<file path="src/rtl/sigmoid_inverse_bisect.sv">
// Bit-serial inverse sigmoid: 12-step bisection of Q1.12 y against a shift/add PLAN sigmoid, Q4.8 result.
// Optional SIGINV_EARLY_SAT_EN: saturated operands (y==0, y>=1.0) bypass the search.
module sigmoid_inverse_bisect #(
    parameter int unsigned XW = 12,
    parameter int unsigned YW = 13
) (
    input  logic          clk,
    input  logic          reset,
    input  logic          start,
    input  logic [YW-1:0] y_in,
    output logic          busy,
    output logic          valid_out,
    output logic [XW-1:0] x_out,
    output logic          sat_out
);

    localparam int unsigned KW = 4;
    localparam int unsigned PW = 14;
    localparam logic [PW-1:0] ONE = PW'(4096);

    typedef enum logic [1:0] {IDLE, SEARCH, DONE} state_t;

    state_t        state, state_n;
    logic [YW-1:0] y_r, y_n;
    logic [XW-1:0] u_r, u_n;
    logic [KW-1:0] k_r, k_n;
    logic          busy_n, valid_n, sat_n;
    logic [XW-1:0] x_n;

    logic [XW-1:0] trial_c, xc_c, a_c, u_keep_c;
    logic          neg_c, keep_c, sat_c;
    logic [PW-1:0] f_c, p_c;

    // PLAN sigmoid of the current trial code and the keep decision
    always_comb begin
        trial_c = u_r | (XW'(1) << k_r);
        xc_c    = {~trial_c[XW-1], trial_c[XW-2:0]};
        neg_c   = xc_c[XW-1];
        a_c     = neg_c ? (~xc_c + XW'(1)) : xc_c;
        if (a_c >= XW'(1280))
            f_c = ONE;
        else if (a_c >= XW'(608))
            f_c = PW'(a_c >> 1) + PW'(3456);
        else if (a_c >= XW'(256))
            f_c = (PW'(a_c) << 1) + PW'(2560);
        else
            f_c = (PW'(a_c) << 2) + PW'(2048);
        p_c = neg_c ? (ONE - f_c) : f_c;
        // PLAN dips just below |x|=2.375; clamp to the value reached past the dip so the
        // search stays monotone and lands on the largest x with P(x) <= y.
        if (!neg_c && (a_c < XW'(608)) && (p_c > PW'(3760)))
            p_c = PW'(3760);
        if (neg_c && (a_c >= XW'(608)) && (a_c < XW'(640)) && (p_c > PW'(322)))
            p_c = PW'(322);
        keep_c   = PW'(y_r) >= p_c;
        u_keep_c = keep_c ? trial_c : u_r;
        sat_c    = (y_r == '0) || (PW'(y_r) >= ONE);
    end

    // Next-state and next-output logic
    always_comb begin
        state_n = state;
        y_n     = y_r;
        u_n     = u_r;
        k_n     = k_r;
        busy_n  = busy;
        valid_n = 1'b0;
        x_n     = x_out;
        sat_n   = sat_out;
        unique case (state)
            IDLE: begin
                if (start) begin
                    y_n     = y_in;
                    u_n     = '0;
                    k_n     = KW'(XW - 1);
                    busy_n  = 1'b1;
                    state_n = SEARCH;
`ifdef SIGINV_EARLY_SAT_EN
                    if ((y_in == '0) || (PW'(y_in) >= ONE)) begin
                        u_n     = (y_in == '0) ? XW'(12'h300) : XW'(12'hFFF);
                        state_n = DONE;
                    end
`endif
                end
            end
            SEARCH: begin
                u_n = u_keep_c;
                k_n = k_r - KW'(1);
                if (k_r == '0) begin
                    state_n = DONE;
                    busy_n  = 1'b0;
                    valid_n = 1'b1;
                    x_n     = {~u_keep_c[XW-1], u_keep_c[XW-2:0]};
                    sat_n   = sat_c;
                end
            end
            DONE: begin
                state_n = IDLE;
`ifdef SIGINV_EARLY_SAT_EN
                // Early-saturation entry arrives with busy still set: publish, then hold DONE one cycle
                if (busy) begin
                    state_n = DONE;
                    busy_n  = 1'b0;
                    valid_n = 1'b1;
                    x_n     = {~u_r[XW-1], u_r[XW-2:0]};
                    sat_n   = sat_c;
                end
`endif
            end
            default: state_n = IDLE;
        endcase
    end

    always_ff @(posedge clk or posedge reset) begin
        if (reset) begin
            state     <= IDLE;
            y_r       <= '0;
            u_r       <= '0;
            k_r       <= '0;
            busy      <= 1'b0;
            valid_out <= 1'b0;
            x_out     <= '0;
            sat_out   <= 1'b0;
        end else begin
            state     <= state_n;
            y_r       <= y_n;
            u_r       <= u_n;
            k_r       <= k_n;
            busy      <= busy_n;
            valid_out <= valid_n;
            x_out     <= x_n;
            sat_out   <= sat_n;
        end
    end

endmodule

</file>
<file path="config.mk">
export PLATFORM = ihp-sg13g2
export DESIGN_NAME = sigmoid_inverse_bisect
export DESIGN_NICKNAME = d
export VERILOG_FILES = /design/src/rtl/sigmoid_inverse_bisect.sv
export SDC_FILE = /design/constraint.sdc
export NUM_CORES = 1
export LEC_CHECK = 0
export BUFFER_PORTS_ARGS = -buffer_cell sg13g2_buf_2
export CAP_MARGIN = 0
export CORE_MARGIN = 25
export CORE_UTILIZATION = 31
export DETAILED_ROUTE_END_ITERATION = 8
export PLACE_DENSITY = 0.57
export SETUP_SLACK_MARGIN = 0.02
export SYNTH_ARGS = -nofsm -noshare
export SYNTH_HDL_FRONTEND = slang
export SYNTH_SLANG_ARGS = --single-unit
export TNS_END_PERCENT = 5
</file>
<file path="constraint.sdc">
create_clock -name clk -period 5.1 [get_ports clk]
set_input_delay 0.51 -clock clk [delete_from_list [all_inputs] [get_ports clk]]
set_output_delay 0.51 -clock clk [all_outputs]
set_load 0.05 [all_outputs]
</file>
# Yosys cells after proc, flatten, opt, wreduce, memory -nomap -nowiden

Cells that the tools add are included.

Bitwise operators: 4
Shifts and indexed selects: 1
Reduce and logical (&&, ||, !) cells: 15
Mux-type cells: 20
$lt $le $gt $ge: 9
$add $sub $neg: 6
Equality and inequality tests: 3

Operators with widths:

| kind                                                            | count |
|---|---|
| 2-to-1 mux 14 bit                                               | 6 |
| 2-to-1 mux 12 bit                                               | 3 |
| < comparator 12 x 10 -> 1 bit, second input constant            | 2 |
| one-hot mux 12 bit (2 select lines)                             | 1 |
| adder 13 x 12 -> 14 bit, second input constant                  | 1 |
| adder 14 x 12 -> 14 bit, second input constant                  | 1 |
| >= comparator 13 x 14 -> 1 bit                                  | 1 |
| greater-than comparator 14 x 12 -> 1 bit, second input constant | 1 |
| greater-than comparator 14 x 9 -> 1 bit, second input constant  | 1 |
| subtractor 13 x 14 -> 14 bit, first input constant              | 1 |
| adder 11 x 12 -> 13 bit, second input constant                  | 1 |
| >= comparator 13 bit, second input constant                     | 1 |
| zero test 13 bit                                                | 1 |
| adder 12 x 1 -> 12 bit, second input constant                   | 1 |
| >= comparator 12 x 10 -> 1 bit, second input constant           | 1 |
| >= comparator 12 x 11 -> 1 bit, second input constant           | 1 |
| >= comparator 12 x 9 -> 1 bit, second input constant            | 1 |
| NOT 12 bit                                                      | 1 |
| bitwise OR 12 bit                                               | 1 |
| << shifter 1 x 4 -> 12 bit, first input constant                | 1 |
| one-hot mux 4 bit (2 select lines)                              | 1 |
| AND reduction 2 bit                                             | 4 |
| logical AND 1 bit                                               | 5 |
| zero test 4 bit                                                 | 1 |
| 13 further kinds                                                | 19 |

Logic and storage cells: 66
Input bits: 16
Bits in registers: 46

# Logic depth before layout (Yosys ltp)

Gate-level depths: netlist of the first run.

Depth after elaboration: 21
Mapped depth: 22
Depth with buffers taken out: 15

# Worst setup path after synthesis of the first run

OpenSTA, ideal clock, no wires.

Path type: reg2reg
Start: register u_r[0]
End: register u_r[5]
Required time: 4.964 ns
Arrival: 2.710 ns
Slack: 2.253 ns
Stages on the path, launching flop included: 20
Clock period less this slack: 2.847 ns
Cell sequence: dfrbpq_1 > buf_8 > nor4_2 > and3_1 > buf_2 > nand2_2 > a221oi_1 > and3_1 > buf_8 > mux2_1 > a221oi_1 > xor2_1 > a221oi_1 > or4_2 > and2_1 > a221oi_1 > a221oi_1 > o21ai_1 > buf_4 > a21oi_1

Word-level cells in the longest chain between the ends: 19
Elaborated cells on any way between the ends: 29
Those cells by class: add/sub (5); order compare (8); mux (9); bitwise (2); reduce/logical (5)

RTL lines:

| what                                                  | line | text |
|---|---|---|
| start: declaration                                    | 25   | `logic [XW-1:0] u_r, u_n;` |
| start signal: assignment                              | 127  | `u_r <= u_n;` |
| bitwise OR 12 bit (*)                                 | 36   | `trial_c = u_r \| (XW'(1) << k_r);` |
| NOT 12 bit                                            | 39   | `a_c = neg_c ? (~xc_c + XW'(1)) : xc_c;` |
| adder 12 x 1 -> 12 bit                                | 39   |  |
| 2-to-1 mux 12 bit (*)                                 | 39   |  |
| adder 14 x 12 -> 14 bit, or another cell as far along | 47   | `f_c = (PW'(a_c) << 2) + PW'(2048);` |
| 2-to-1 mux 14 bit                                     | 44   | `else if (a_c >= XW'(256))` |
| 2-to-1 mux 14 bit                                     | 42   | `else if (a_c >= XW'(608))` |
| 2-to-1 mux 14 bit                                     | 40   | `if (a_c >= XW'(1280))` |
| (+3 left out)                                         | --   |  |
| logical AND 1 bit                                     | 51   | `if (!neg_c && (a_c < XW'(608)) && (p_c > PW'(3760)))` |
| 2-to-1 mux 14 bit                                     | 51   |  |
| greater-than comparator 14 x 9 -> 1 bit               | 53   | `if (neg_c && (a_c >= XW'(608)) && (a_c < XW'(640)) && (p_c > PW'(322)))` |
| logical AND 1 bit                                     | 53   |  |
| 2-to-1 mux 14 bit (*)                                 | 53   |  |
| >= comparator 13 x 14 -> 1 bit (*)                    | 55   | `keep_c = PW'(y_r) >= p_c;` |
| 2-to-1 mux 12 bit (*)                                 | 56   | `u_keep_c = keep_c ? trial_c : u_r;` |
| one-hot mux 12 bit (2 select lines) (*)               | 70   | `unique case (state)` |

Every way passes the cells marked *; elsewhere a longest branch is shown, timed or not.
A chain may end at the register's enable or synchronous reset.

# Worst setup path after layout of the first run

Start: register k_r[0]
End: register u_r[1]

Word-level cells in the longest chain between the ends: 21
Elaborated cells on any way between the ends: 31
Those cells by class: add/sub (5); order compare (8); shift (1); mux (9); bitwise (3); reduce/logical (5)

RTL lines:

| what                                                  | line | text |
|---|---|---|
| start: declaration                                    | 26   | `logic [KW-1:0] k_r, k_n;` |
| start signal: assignment                              | 128  | `k_r <= k_n;` |
| << shifter 1 x 4 -> 12 bit (*)                        | 36   |  |
| bitwise OR 12 bit (*)                                 | 36   |  |
| NOT 1 bit                                             | 37   | `xc_c = {~trial_c[XW-1], trial_c[XW-2:0]};` |
| NOT 12 bit                                            | 39   |  |
| adder 12 x 1 -> 12 bit                                | 39   |  |
| 2-to-1 mux 12 bit                                     | 39   |  |
| adder 14 x 12 -> 14 bit, or another cell as far along | 47   |  |
| 2-to-1 mux 14 bit                                     | 44   |  |
| (+5 left out)                                         | --   |  |
| logical AND 1 bit                                     | 51   |  |
| 2-to-1 mux 14 bit                                     | 51   |  |
| greater-than comparator 14 x 9 -> 1 bit               | 53   |  |
| logical AND 1 bit                                     | 53   |  |
| 2-to-1 mux 14 bit                                     | 53   |  |
| >= comparator 13 x 14 -> 1 bit                        | 55   |  |
| 2-to-1 mux 12 bit (*)                                 | 56   |  |
| one-hot mux 12 bit (2 select lines) (*)               | 70   |  |

Marks and branches as above.

==> results of run 1 <==
[path summary, 6_finish.rpt]
kind,startpoint,endpoint
max,k_r[0]$_DFFE_PP0P_,u_r[1]$_DFFE_PP0P_
min,x_out[1]$_DFFE_PP0P_,x_out[1]$_DFFE_PP0P_
max reg2reg,k_r[0]$_DFFE_PP0P_,u_r[1]$_DFFE_PP0P_
min reg2reg,x_out[1]$_DFFE_PP0P_,x_out[1]$_DFFE_PP0P_
max in group asynchronous,reset,y_r[1]$_DFFE_PP0P_
min in group asynchronous,reset,u_r[0]$_DFFE_PP0P_
[synth_stat cells]
cell      instances  share of area (%)
or3_1             4               0.68
xor2_1            9                1.7
a21oi_2           1               0.19
or2_1            11                1.3
xnor2_1          14                2.7
nor3_1           13                1.6
nor2_1           36                3.5
buf_2            11                1.3
and2_1           20                2.4
nand3b_1          6                1.0
and3_1            6                1.0
nand2_1          53                5.1
nand2b_1          8               0.97
nand3_1          23                2.8
nor2b_1           4               0.48
inv_1            19                1.4
buf_8             3               0.94
or4_2             1               0.22
a22oi_1          14                2.0
a221oi_1         16                3.1
nand2_2           2               0.29
nor4_1           11                1.6
and4_1            6                1.2
mux2_1           35                8.5
dfrbpq_1         46                 30
buf_1            30                2.9
nand4_1          14                2.0
buf_4             9                1.7
nor2b_2           1               0.17
a21oi_1          58                7.0
nor4_2            2               0.58
or4_1             3               0.58
mux2_2            1               0.27
o21ai_1          52                6.3
a21o_1           13                2.2
[kinds of logic (layout without fill, tap and decap cells)]
family | count (synthesis) | after routing | synth area share, %
DFF | 46 | 46 | 30.1
AOI/OAI and AO/OA | 154 | 154 | 20.9
buffers and inverters | 72 | 100 | 8.31
xor gates and xnor gates | 23 | 23 | 4.46
and+or+nand+nor | 224 | 224 | 27.5
muxes | 36 | 36 | 8.75
[registers in the layout (all words and copies together), names as in the netlist]
name,cells
u_r,12
busy,1
x_out,12
y_r,13
k_r,4
sat_out,1
state,2
valid_out,1
[through the flow]
| step | instance area [um2] | setup WS (ns) |
|---|---|---|
| finish | 7760 | 1.01 |
| global route | 7760 | 0.673 |
| CTS | 7760 | 1.04 |
| detailed placement | 7530 | 1.06 |
| global placement | 7530 | 1.21 |
| floorplan | 7490 | 2.25 |
[per-layer routing]
layer	wire length (um)	global-route usage [%]	vias up	share of wire (%)
Metal4	805	0.178	4	4.8
Metal5	21	0	-	0.12
Metal3	7540	8.48	146	45
Metal1	-	-	2068	-
Metal2	8480	13.4	1947	50
[worst max-delay path, cell delays in order, from the launching register on]
cell	delay [ns]
dfrbpq_1	0.21
buf_1	0.14
buf_1	0.19
nor2_1	0.16
a21oi_1	0.33
nand4_1	0.17
a221oi_1	0.28
and3_1	0.29
buf_1	0.23
mux2_1	0.25
a221oi_1	0.19
xor2_1	0.18
a221oi_1	0.11
or4_2	0.24
nand3_1	0.07
a221oi_1	0.09
a221oi_1	0.33
o21ai_1	0.19
buf_1	0.20
o21ai_1	0.12
[layout make-up]
cell class | instances | area (um2)
Clock buffer | 9 | 212
Clock inverter | 2 | 10.9
Fill cell | 1598 | 15600
Inverter | 19 | 103
Multi-Input combinational cell | 437 | 4610
Sequential cell | 46 | 2250
Timing Repair Buffer | 70 | 562
==> run_results.csv, run 1 <==
group,metric,value,unit
routing,viasPerCell,7.14,
critical_path,critPathMaxFanout,8,
routing,wl,16800,um
finish,layout_common_cells,"58 x a21oi_1, 53 x nand2_1, 52 x o21ai_1",
logic_synthesis,synth_cells,555,
cts,cts.hold.buffers_added,0,
floorplan,die-area,42200,um2
sta,setup_tns,0,ns
cts,postCtsResizedCells,0,
logic_synthesis,synth_nets,571,
sta,period_minus_slack,4.09,ns
finish,final_common_cell,"a21oi_1",
floorplan,io_pins,31,
finish,fin_cells,583,
global_route,grt-ovfl-total,0,
routing,drt-pass1-iter-count,4,
place,gp_congestion,0.483,
sta,fmax,245,MHz
cts,cts-root-buf,"buf_8",
routing,final_antenna_net_count,0,
place,placed_cells,572,
finish,drive_gt1_share,8.06,%
sta,rsz0062_at_grt,"no",
min_path,holdPathStages,2,
floorplan,core,23400,um2
critical_path,worstSetupPathType,"reg2reg",
global_route,grt_start_max_net_pins,9,
cts,cts_tree,"built",
min_path,hold_path_class,"reg2reg",
critical_path,r2r_cells,19,
sta,fin_crit_sh,80.2,%
logic_synthesis,synth_seq_cells,46,
place,dpl.hpwl,13500,um
finish,synthToLayoutAreaGrowth,3.56,%
routing,drc,0,
critical_path,crit_arrival,4.14,ns
cts,htree_levels,3,
logic_synthesis,ys_seq_area_share,30.1,%
sta,fin_hold_ws,0.285,ns
cts,clk_path_buf_depth,2,
cts,clkTransAtPathRegs,0.04,ns
place,io_buffers,30,
critical_path,cp.required,5.15,ns
routing,drtIter0Drc,238,
logic_synthesis,syn-cell-area,7490,um2
critical_path,worst_setup_path_start_kind,"register",
cts,cts.sinks,46,
global_route,grt_pass1_wl,26600,um
finish,final_nets,599,
logic_synthesis,avgSynthCellArea,13.5,um2
sta,slew_viol_final,0,
routing,num_vias,4165,
run_status,outcome,"finished, final reports clean",
floorplan,rows,40,
floorplan,die_h,205,um
sta,finalSetupViolations,0,
critical_path,reg2reg_slack,1.01,ns
routing,wl_per_cell,28.9,um
global_route,first_global_vias,4103,
floorplan,die_x,205,um
run,drv_cap,0,
global_route,antenna_found_initial,0,
finish,post-route-util,33.2,%
floorplan,start_util,32.0,%
cts,insertion_delay,0.18,ns
logic_synthesis,synth_cell_types,35,
global_route,grt_util_all_layers,5.37,%
sta,hold_viol,0,
cts,numCtsBuffers,9,
floorplan,taps,0,
sta,finalClockSkew,0.00633,ns
critical_path,cp-end-kind,"register",
finish,diodes,0,
logic_synthesis,ys.warnings.count,1,
cts,postCtsSetupBuffers,0,
sta,worst_pin_slew,0.447,ns
sta,drv_fanout,0,
sta,slew_headroom,82.2,%
Power of run 1 is not shown: default switching activity piles up to over one toggle a cycle in this logic, so the estimate is an artifact.
==> run 2, diff against run 1 <==
Settings changed: ABC_AREA set to 1, PLACE_DENSITY 0.57 to 0.58.
Clock period 5.1 ns to 4.1 ns, I/O delays scaled along.
==> run_results.csv, run 2 <==
group,metric,value,unit
run_status,outcome,"finished, final reports clean",
critical_path,critPathMaxFanout,7,
logic_synthesis,ys.warnings.count,1,
sta,finalSetupViolations,0,
finish,diodes,0,
routing,drt-pass1-iter-count,4,
cts,numCtsBuffers,9,
global_route,grt_start_max_net_pins,9,
finish,top_register,"y_r",
cts,clk_path_buf_depth,2,
cts,cts_tree,"built",
floorplan,start_util,31.7,%
routing,final_antenna_net_count,0,
floorplan,core,19900,um2
finish,final_nets,596,
place,dpl.hpwl,10800,um
logic_synthesis,synthTopCellsByArea,"dfrbpq_1 36%, nand2_1 15%, nand3_1 9.2%",
sta,rsz0062_at_grt,"no",
logic_synthesis,ys_seq_area_share,35.8,%
routing,num_vias,3498,
critical_path,crit_top_cell,"nand2_2",
sta,fmax,268,MHz
cts,htree_levels,3,
routing,drc,0,
logic_synthesis,avgSynthCellArea,12.2,um2
critical_path,slowest_delay,0.24,ns
logic_synthesis,synth.top_cell.area_share,35.8,%
floorplan,rows,37,
logic_synthesis,synth_cells,517,
global_route,grt-ovfl-total,0,
finish,synthToLayoutAreaGrowth,10.2,%
cts,cts-root-buf,"buf_8",
critical_path,crit_slowest_cell,"dfrbpq_1",
global_route,grt_pass1_wl,21400,um
finish,fill_cells,1342,
routing,wl,13200,um
finish,reg.largest.list,"y_r x13, u_r x12, x_out x12",
critical_path,worstSetupPathType,"reg2reg",
routing,wl_per_cell,22.8,um
sta,worst_pin_slew,0.289,ns
logic_synthesis,syn-cell-area,6300,um2
finish,layout_common_cells,"124 x nand2_1, 64 x inv_1, 64 x nand3_1",
cts,clkTransAtPathRegs,0.03,ns
sta,drv_fanout,0,
sta,slew_viol_final,0,
finish,drive_gt1_share,17.1,%
place,io_buffers,30,
routing,wl_metal2,7150,um
sta,slew_headroom,88.5,%
global_route,antenna_found_initial,0,
logic_synthesis,synthFlopType,"dfrbpq_1",
cts,insertion_delay,0.17,ns
global_route,first_global_vias,3545,
floorplan,die-area,37100,um2
critical_path,cp-end-kind,"register",
run,drv_cap,0,
logic_synthesis,yosysTopAreaCell,"dfrbpq_1",
sta,setup_tns,0,ns
logic_synthesis,synth_seq_cells,46,
finish,largest_register_ffs,13,
floorplan,io_pins,31,
cts,cts.sinks,46,
sta,hold_viol,0,
sta,finalClockSkew,0.00317,ns
floorplan,die_h,193,um
place,gp_congestion,0.465,
global_route,grt_util_all_layers,4.86,%
critical_path,reg2reg_slack,0.36,ns
floorplan,taps,0,
routing,drtIter0Drc,186,
routing,dr_wl_metal3,5750,um
critical_path,crit_arrival,3.79,ns
floorplan,die_x,193,um
routing,viasPerCell,6.03,
sta,period_minus_slack,3.74,ns
logic_synthesis,synth_nets,533,
sta,fin_crit_sh,91.2,%
finish,final_common_cell,"nand2_1",
min_path,hold_path_class,"reg2reg",
logic_synthesis,yosysMostFrequentCell,"nand2_1",
critical_path,cp.required,4.16,ns
routing,wl_metal4,334,um
logic_synthesis,synthTopCellsByCount,"128 x nand2_1, 64 x nand3_1, 62 x inv_1",
critical_path,worst_setup_path_start_kind,"register",
logic_synthesis,synth_cell_types,35,
-- run 2: changes by cell type after synthesis, sizes merged, moves of 10 or more --
cell and change:
a21oi -26, a21o -10, inv +47, nand2 +98, nor2 +22, or2 -11
nand3 +41, a221oi -14, buf -38, mux2 -30, and2 -17, nand4 -12
o21ai -30
-- run 2: cell families (layout without fill, tap and decap cells) --
kind of cell           count (synthesis)  after routing  synth area share, %
AND/OR/NAND/NOR                      312            312                 42.1
buffers and inverters                 81            144                 8.75
AO/OA/AOI/OAI                         65             65                 10.0
flip-flops                            46             46                 35.8
XOR/XNOR                               7              7                 1.61
multiplexers                           6              6                 1.73
-- run 2: critical path, delay by kind of cell (launching register included) --
family | cells | cell delay [ns]
AOI/OAI and AO/OA | 1 | 0.10
and+or+nand+nor | 36 | 2.83
buffers and inverters | 4 | 0.44
DFF | 1 | 0.24
-- run 2: cell type report --
type,instances,area (um2),share of cell area (%)
clock inverters,2,10.9,0.157
repair buffers,67,570,8.20
flip-flops and latches,46,2260,32.5
multi-input cells,390,3520,50.7
inverters,66,381,5.48
clock buffers,9,212,3.05
-- run 2: repair_timing --
action	4_1_cts	5_1_grt
hold endpoints to repair	0	0
resized for setup	0	12
hold buffers	0	0
setup endpoints to repair	0	23
setup buffers	0	12
-- run 2: metal layers --
layer   GRT usage (%)  vias to the layer above  part of all wire, %
Metal1              -                     1828                    -
Metal5              0                        -                    0
Metal4         0.0727                        0                  2.5
Metal3           7.75                       70                   43
Metal2           12.1                     1600                   54
-- run 2: metrics by stage --
stage | cell area (um2) | setup slack (ns) | instances | hold WS (ns) | util (%)
after CTS | 6810 | 0.136 | 568 | 0.283 | 34.3
after global placement | 6590 | 0.238 | 557 | 0.268 | 33.1
after detailed placement | 6590 | 0.156 | 557 | 0.275 | 33.1
after global routing | 6950 | 0.000957 | 580 | 0.299 | 35.0
after floorplan | 6300 | 1.07 | 517 | 0.256 | -
final | 6950 | 0.362 | 580 | 0.279 | 35.0
-- run 2: worst paths after layout --
path,startpoint,end,cells after the start
worst max-delay path,k_r[0]$_DFFE_PP0P_,x_out[11]$_DFFE_PP0P_,41
min in group asynchronous,reset,y_r[12]$_DFFE_PP0P_,2
max in group asynchronous,reset,x_out[3]$_DFFE_PP0P_,4
worst max register to register,k_r[0]$_DFFE_PP0P_,x_out[11]$_DFFE_PP0P_,41
worst min-delay path,state[0]$_DFFE_PP0P_,state[0]$_DFFE_PP0P_,1
worst min register to register,state[0]$_DFFE_PP0P_,state[0]$_DFFE_PP0P_,1
Power of run 2 is left out for the same reason.
==> run 3, diff against run 2 <==
Settings changed: CORE_UTILIZATION 31 to 30, PLACE_DENSITY 0.58 to 0.57, SLEW_MARGIN set to 30.
==> run_results.csv, run 3 (synthesis results as in run 2) <==
group,metric,value,unit
floorplan,die_x,195,um
place,io_buffers,30,
finish,reg.largest.list,"y_r x13, u_r x12, x_out x12",
routing,wl_per_cell,23.0,um
critical_path,crit_arrival,3.72,ns
critical_path,r2r_cells,34,
sta,finalSetupViolations,0,
finish,top_register,"y_r",
routing,wl_metal4,478,um
critical_path,worst_setup_path_start_kind,"register",
routing,drt-pass1-iter-count,4,
place,placed_cell_area,6600,um2
cts,cts-root-buf,"buf_8",
sta,hold_viol,0,
critical_path,cp.required,4.16,ns
routing,drc,0,
cts,numCtsBuffers,9,
sta,slew_viol_final,0,
floorplan,die_h,195,um
finish,final_common_cell,"nand2_1",
floorplan,io_pins,31,
cts,cts.hold.buffers_added,0,
finish,final_nets,593,
sta,finalClockSkew,0.00360,ns
critical_path,worstSetupPathType,"reg2reg",
finish,fill_cells,1381,
critical_path,crit_top_cell,"nand3_1",
sta,rsz0062_at_grt,"no",
cts,clk_path_buf_depth,2,
global_route,grt_pass1_wl,21300,um
sta,fin_crit_sh,89.3,%
global_route,grt-ovfl-total,0,
routing,wl,13200,um
min_path,holdPathStages,1,
floorplan,rows,37,
routing,num_vias,3512,
critical_path,cp-end-kind,"register",
global_route,first_global_vias,3575,
routing,dr_wl_metal3,5820,um
finish,layout_common_cells,"124 x nand2_1, 64 x inv_1, 64 x nand3_1",
cts,cts.sinks,46,
sta,fin_hold_ws,0.286,ns
min_path,hold_path_class,"reg2reg",
place,dpl.hpwl,10700,um
finish,drive_gt1_share,16.8,%
global_route,grt_start_max_net_pins,9,
sta,slew_headroom,83.7,%
critical_path,endpoint,"x_out[2]$_DFFE_PP0P_",
floorplan,core,20200,um2
finish,largest_register_ffs,13,
sta,drv_fanout,0,
cts,htree_levels,3,
run_status,outcome,"finished, final reports clean",
place,gp_congestion,0.469,
routing,wl_metal2,6950,um
critical_path,critPathMaxFanout,8,
critical_path,r2r_end,"x_out[2]$_DFFE_PP0P_",
floorplan,die-area,38000,um2
sta,setup_tns,0,ns
finish,stdcell_area,6910,um2
floorplan,taps,0,
routing,drtIter0Drc,240,
global_route,grt_util_all_layers,4.67,%
routing,viasPerCell,6.09,
global_route,antenna_found_initial,0,
sta,worst_pin_slew,0.409,ns
sta,fmax,273,MHz
routing,final_antenna_net_count,0,
critical_path,slowest_delay,0.36,ns
cts,insertion_delay,0.18,ns
run,drv_cap,0,
cts,clkTransAtPathRegs,0.03,ns
finish,diodes,0,
finish,synthToLayoutAreaGrowth,9.70,%
cts,cts_tree,"built",
critical_path,reg2reg_slack,0.44,ns
sta,period_minus_slack,3.66,ns
critical_path,crit_slowest_cell,"a221oi_1",
critical_path,crit-reg2reg-launch,"k_r[2]$_DFFE_PP0P_",
critical_path,critPathLaunch,"k_r[2]$_DFFE_PP0P_",
floorplan,start_util,31.2,%
==> run 3: how the worst min path moves through the flow <==
| stage | slack (ns) | from | end |
|---|---|---|---|
| finish | 0.29 | state[0]$_DFFE_PP0P_ | state[0]$_DFFE_PP0P_ |
| CTS | 0.29 | state[0]$_DFFE_PP0P_ | state[0]$_DFFE_PP0P_ |
| floorplan | 0.26 | state[0]$_DFFE_PP0P_ | state[0]$_DFFE_PP0P_ |
| detailed placement | 0.28 | x_out[3]$_DFFE_PP0P_ | x_out[3]$_DFFE_PP0P_ |
| global placement | 0.27 | state[0]$_DFFE_PP0P_ | state[0]$_DFFE_PP0P_ |
| global route | 0.31 | x_out[5]$_DFFE_PP0P_ | x_out[5]$_DFFE_PP0P_ |
==> run 3: repair_timing <==
| action | CTS | global route |
|---|---|---|
| setup buffers | 0 | 8 |
| gates resized for setup | 0 | 9 |
| hold endpoints to repair | 0 | 0 |
| setup endpoints to repair | 0 | 23 |
==> run 3: layout make-up <==
cell class                      count  area (um2)  area share [%]
Multi-Input combinational cell    390        3510            50.8
Sequential cell                    46        2260            32.6
Timing Repair Buffer               64         543            7.85
Inverter                           66         381            5.51
Clock buffer                        9         212            3.07
Clock inverter                      2        10.9           0.157
==> run 3: per-layer routing <==
layer / part of all wire, % / vias to the layer above / global-route usage, %
Metal5: 0 / - / 0
Metal4: 3.6 / 0 / 0.126
Metal3: 44 / 89 / 7.40
Metal2: 52 / 1596 / 11.6
Metal1: - / 1827 / -
==> run 3: metrics by stage <==
step	setup slack, ns	util [%]	std cells
after floorplan	1.07	-	517
after global placement	0.250	32.6	558
after detailed placement	0.234	32.6	558
after CTS	0.230	33.7	569
after global routing	0.0169	34.2	577
final	0.437	34.2	577
==> run 3: critical path: cells and delay by family (launching register included) <==
kind,cells,cell delay (ns)
simple gates,25,2.17
flops,1,0.21
buf+inv,6,0.70
compound gates,3,0.47
Power of run 3 is left out for the same reason.
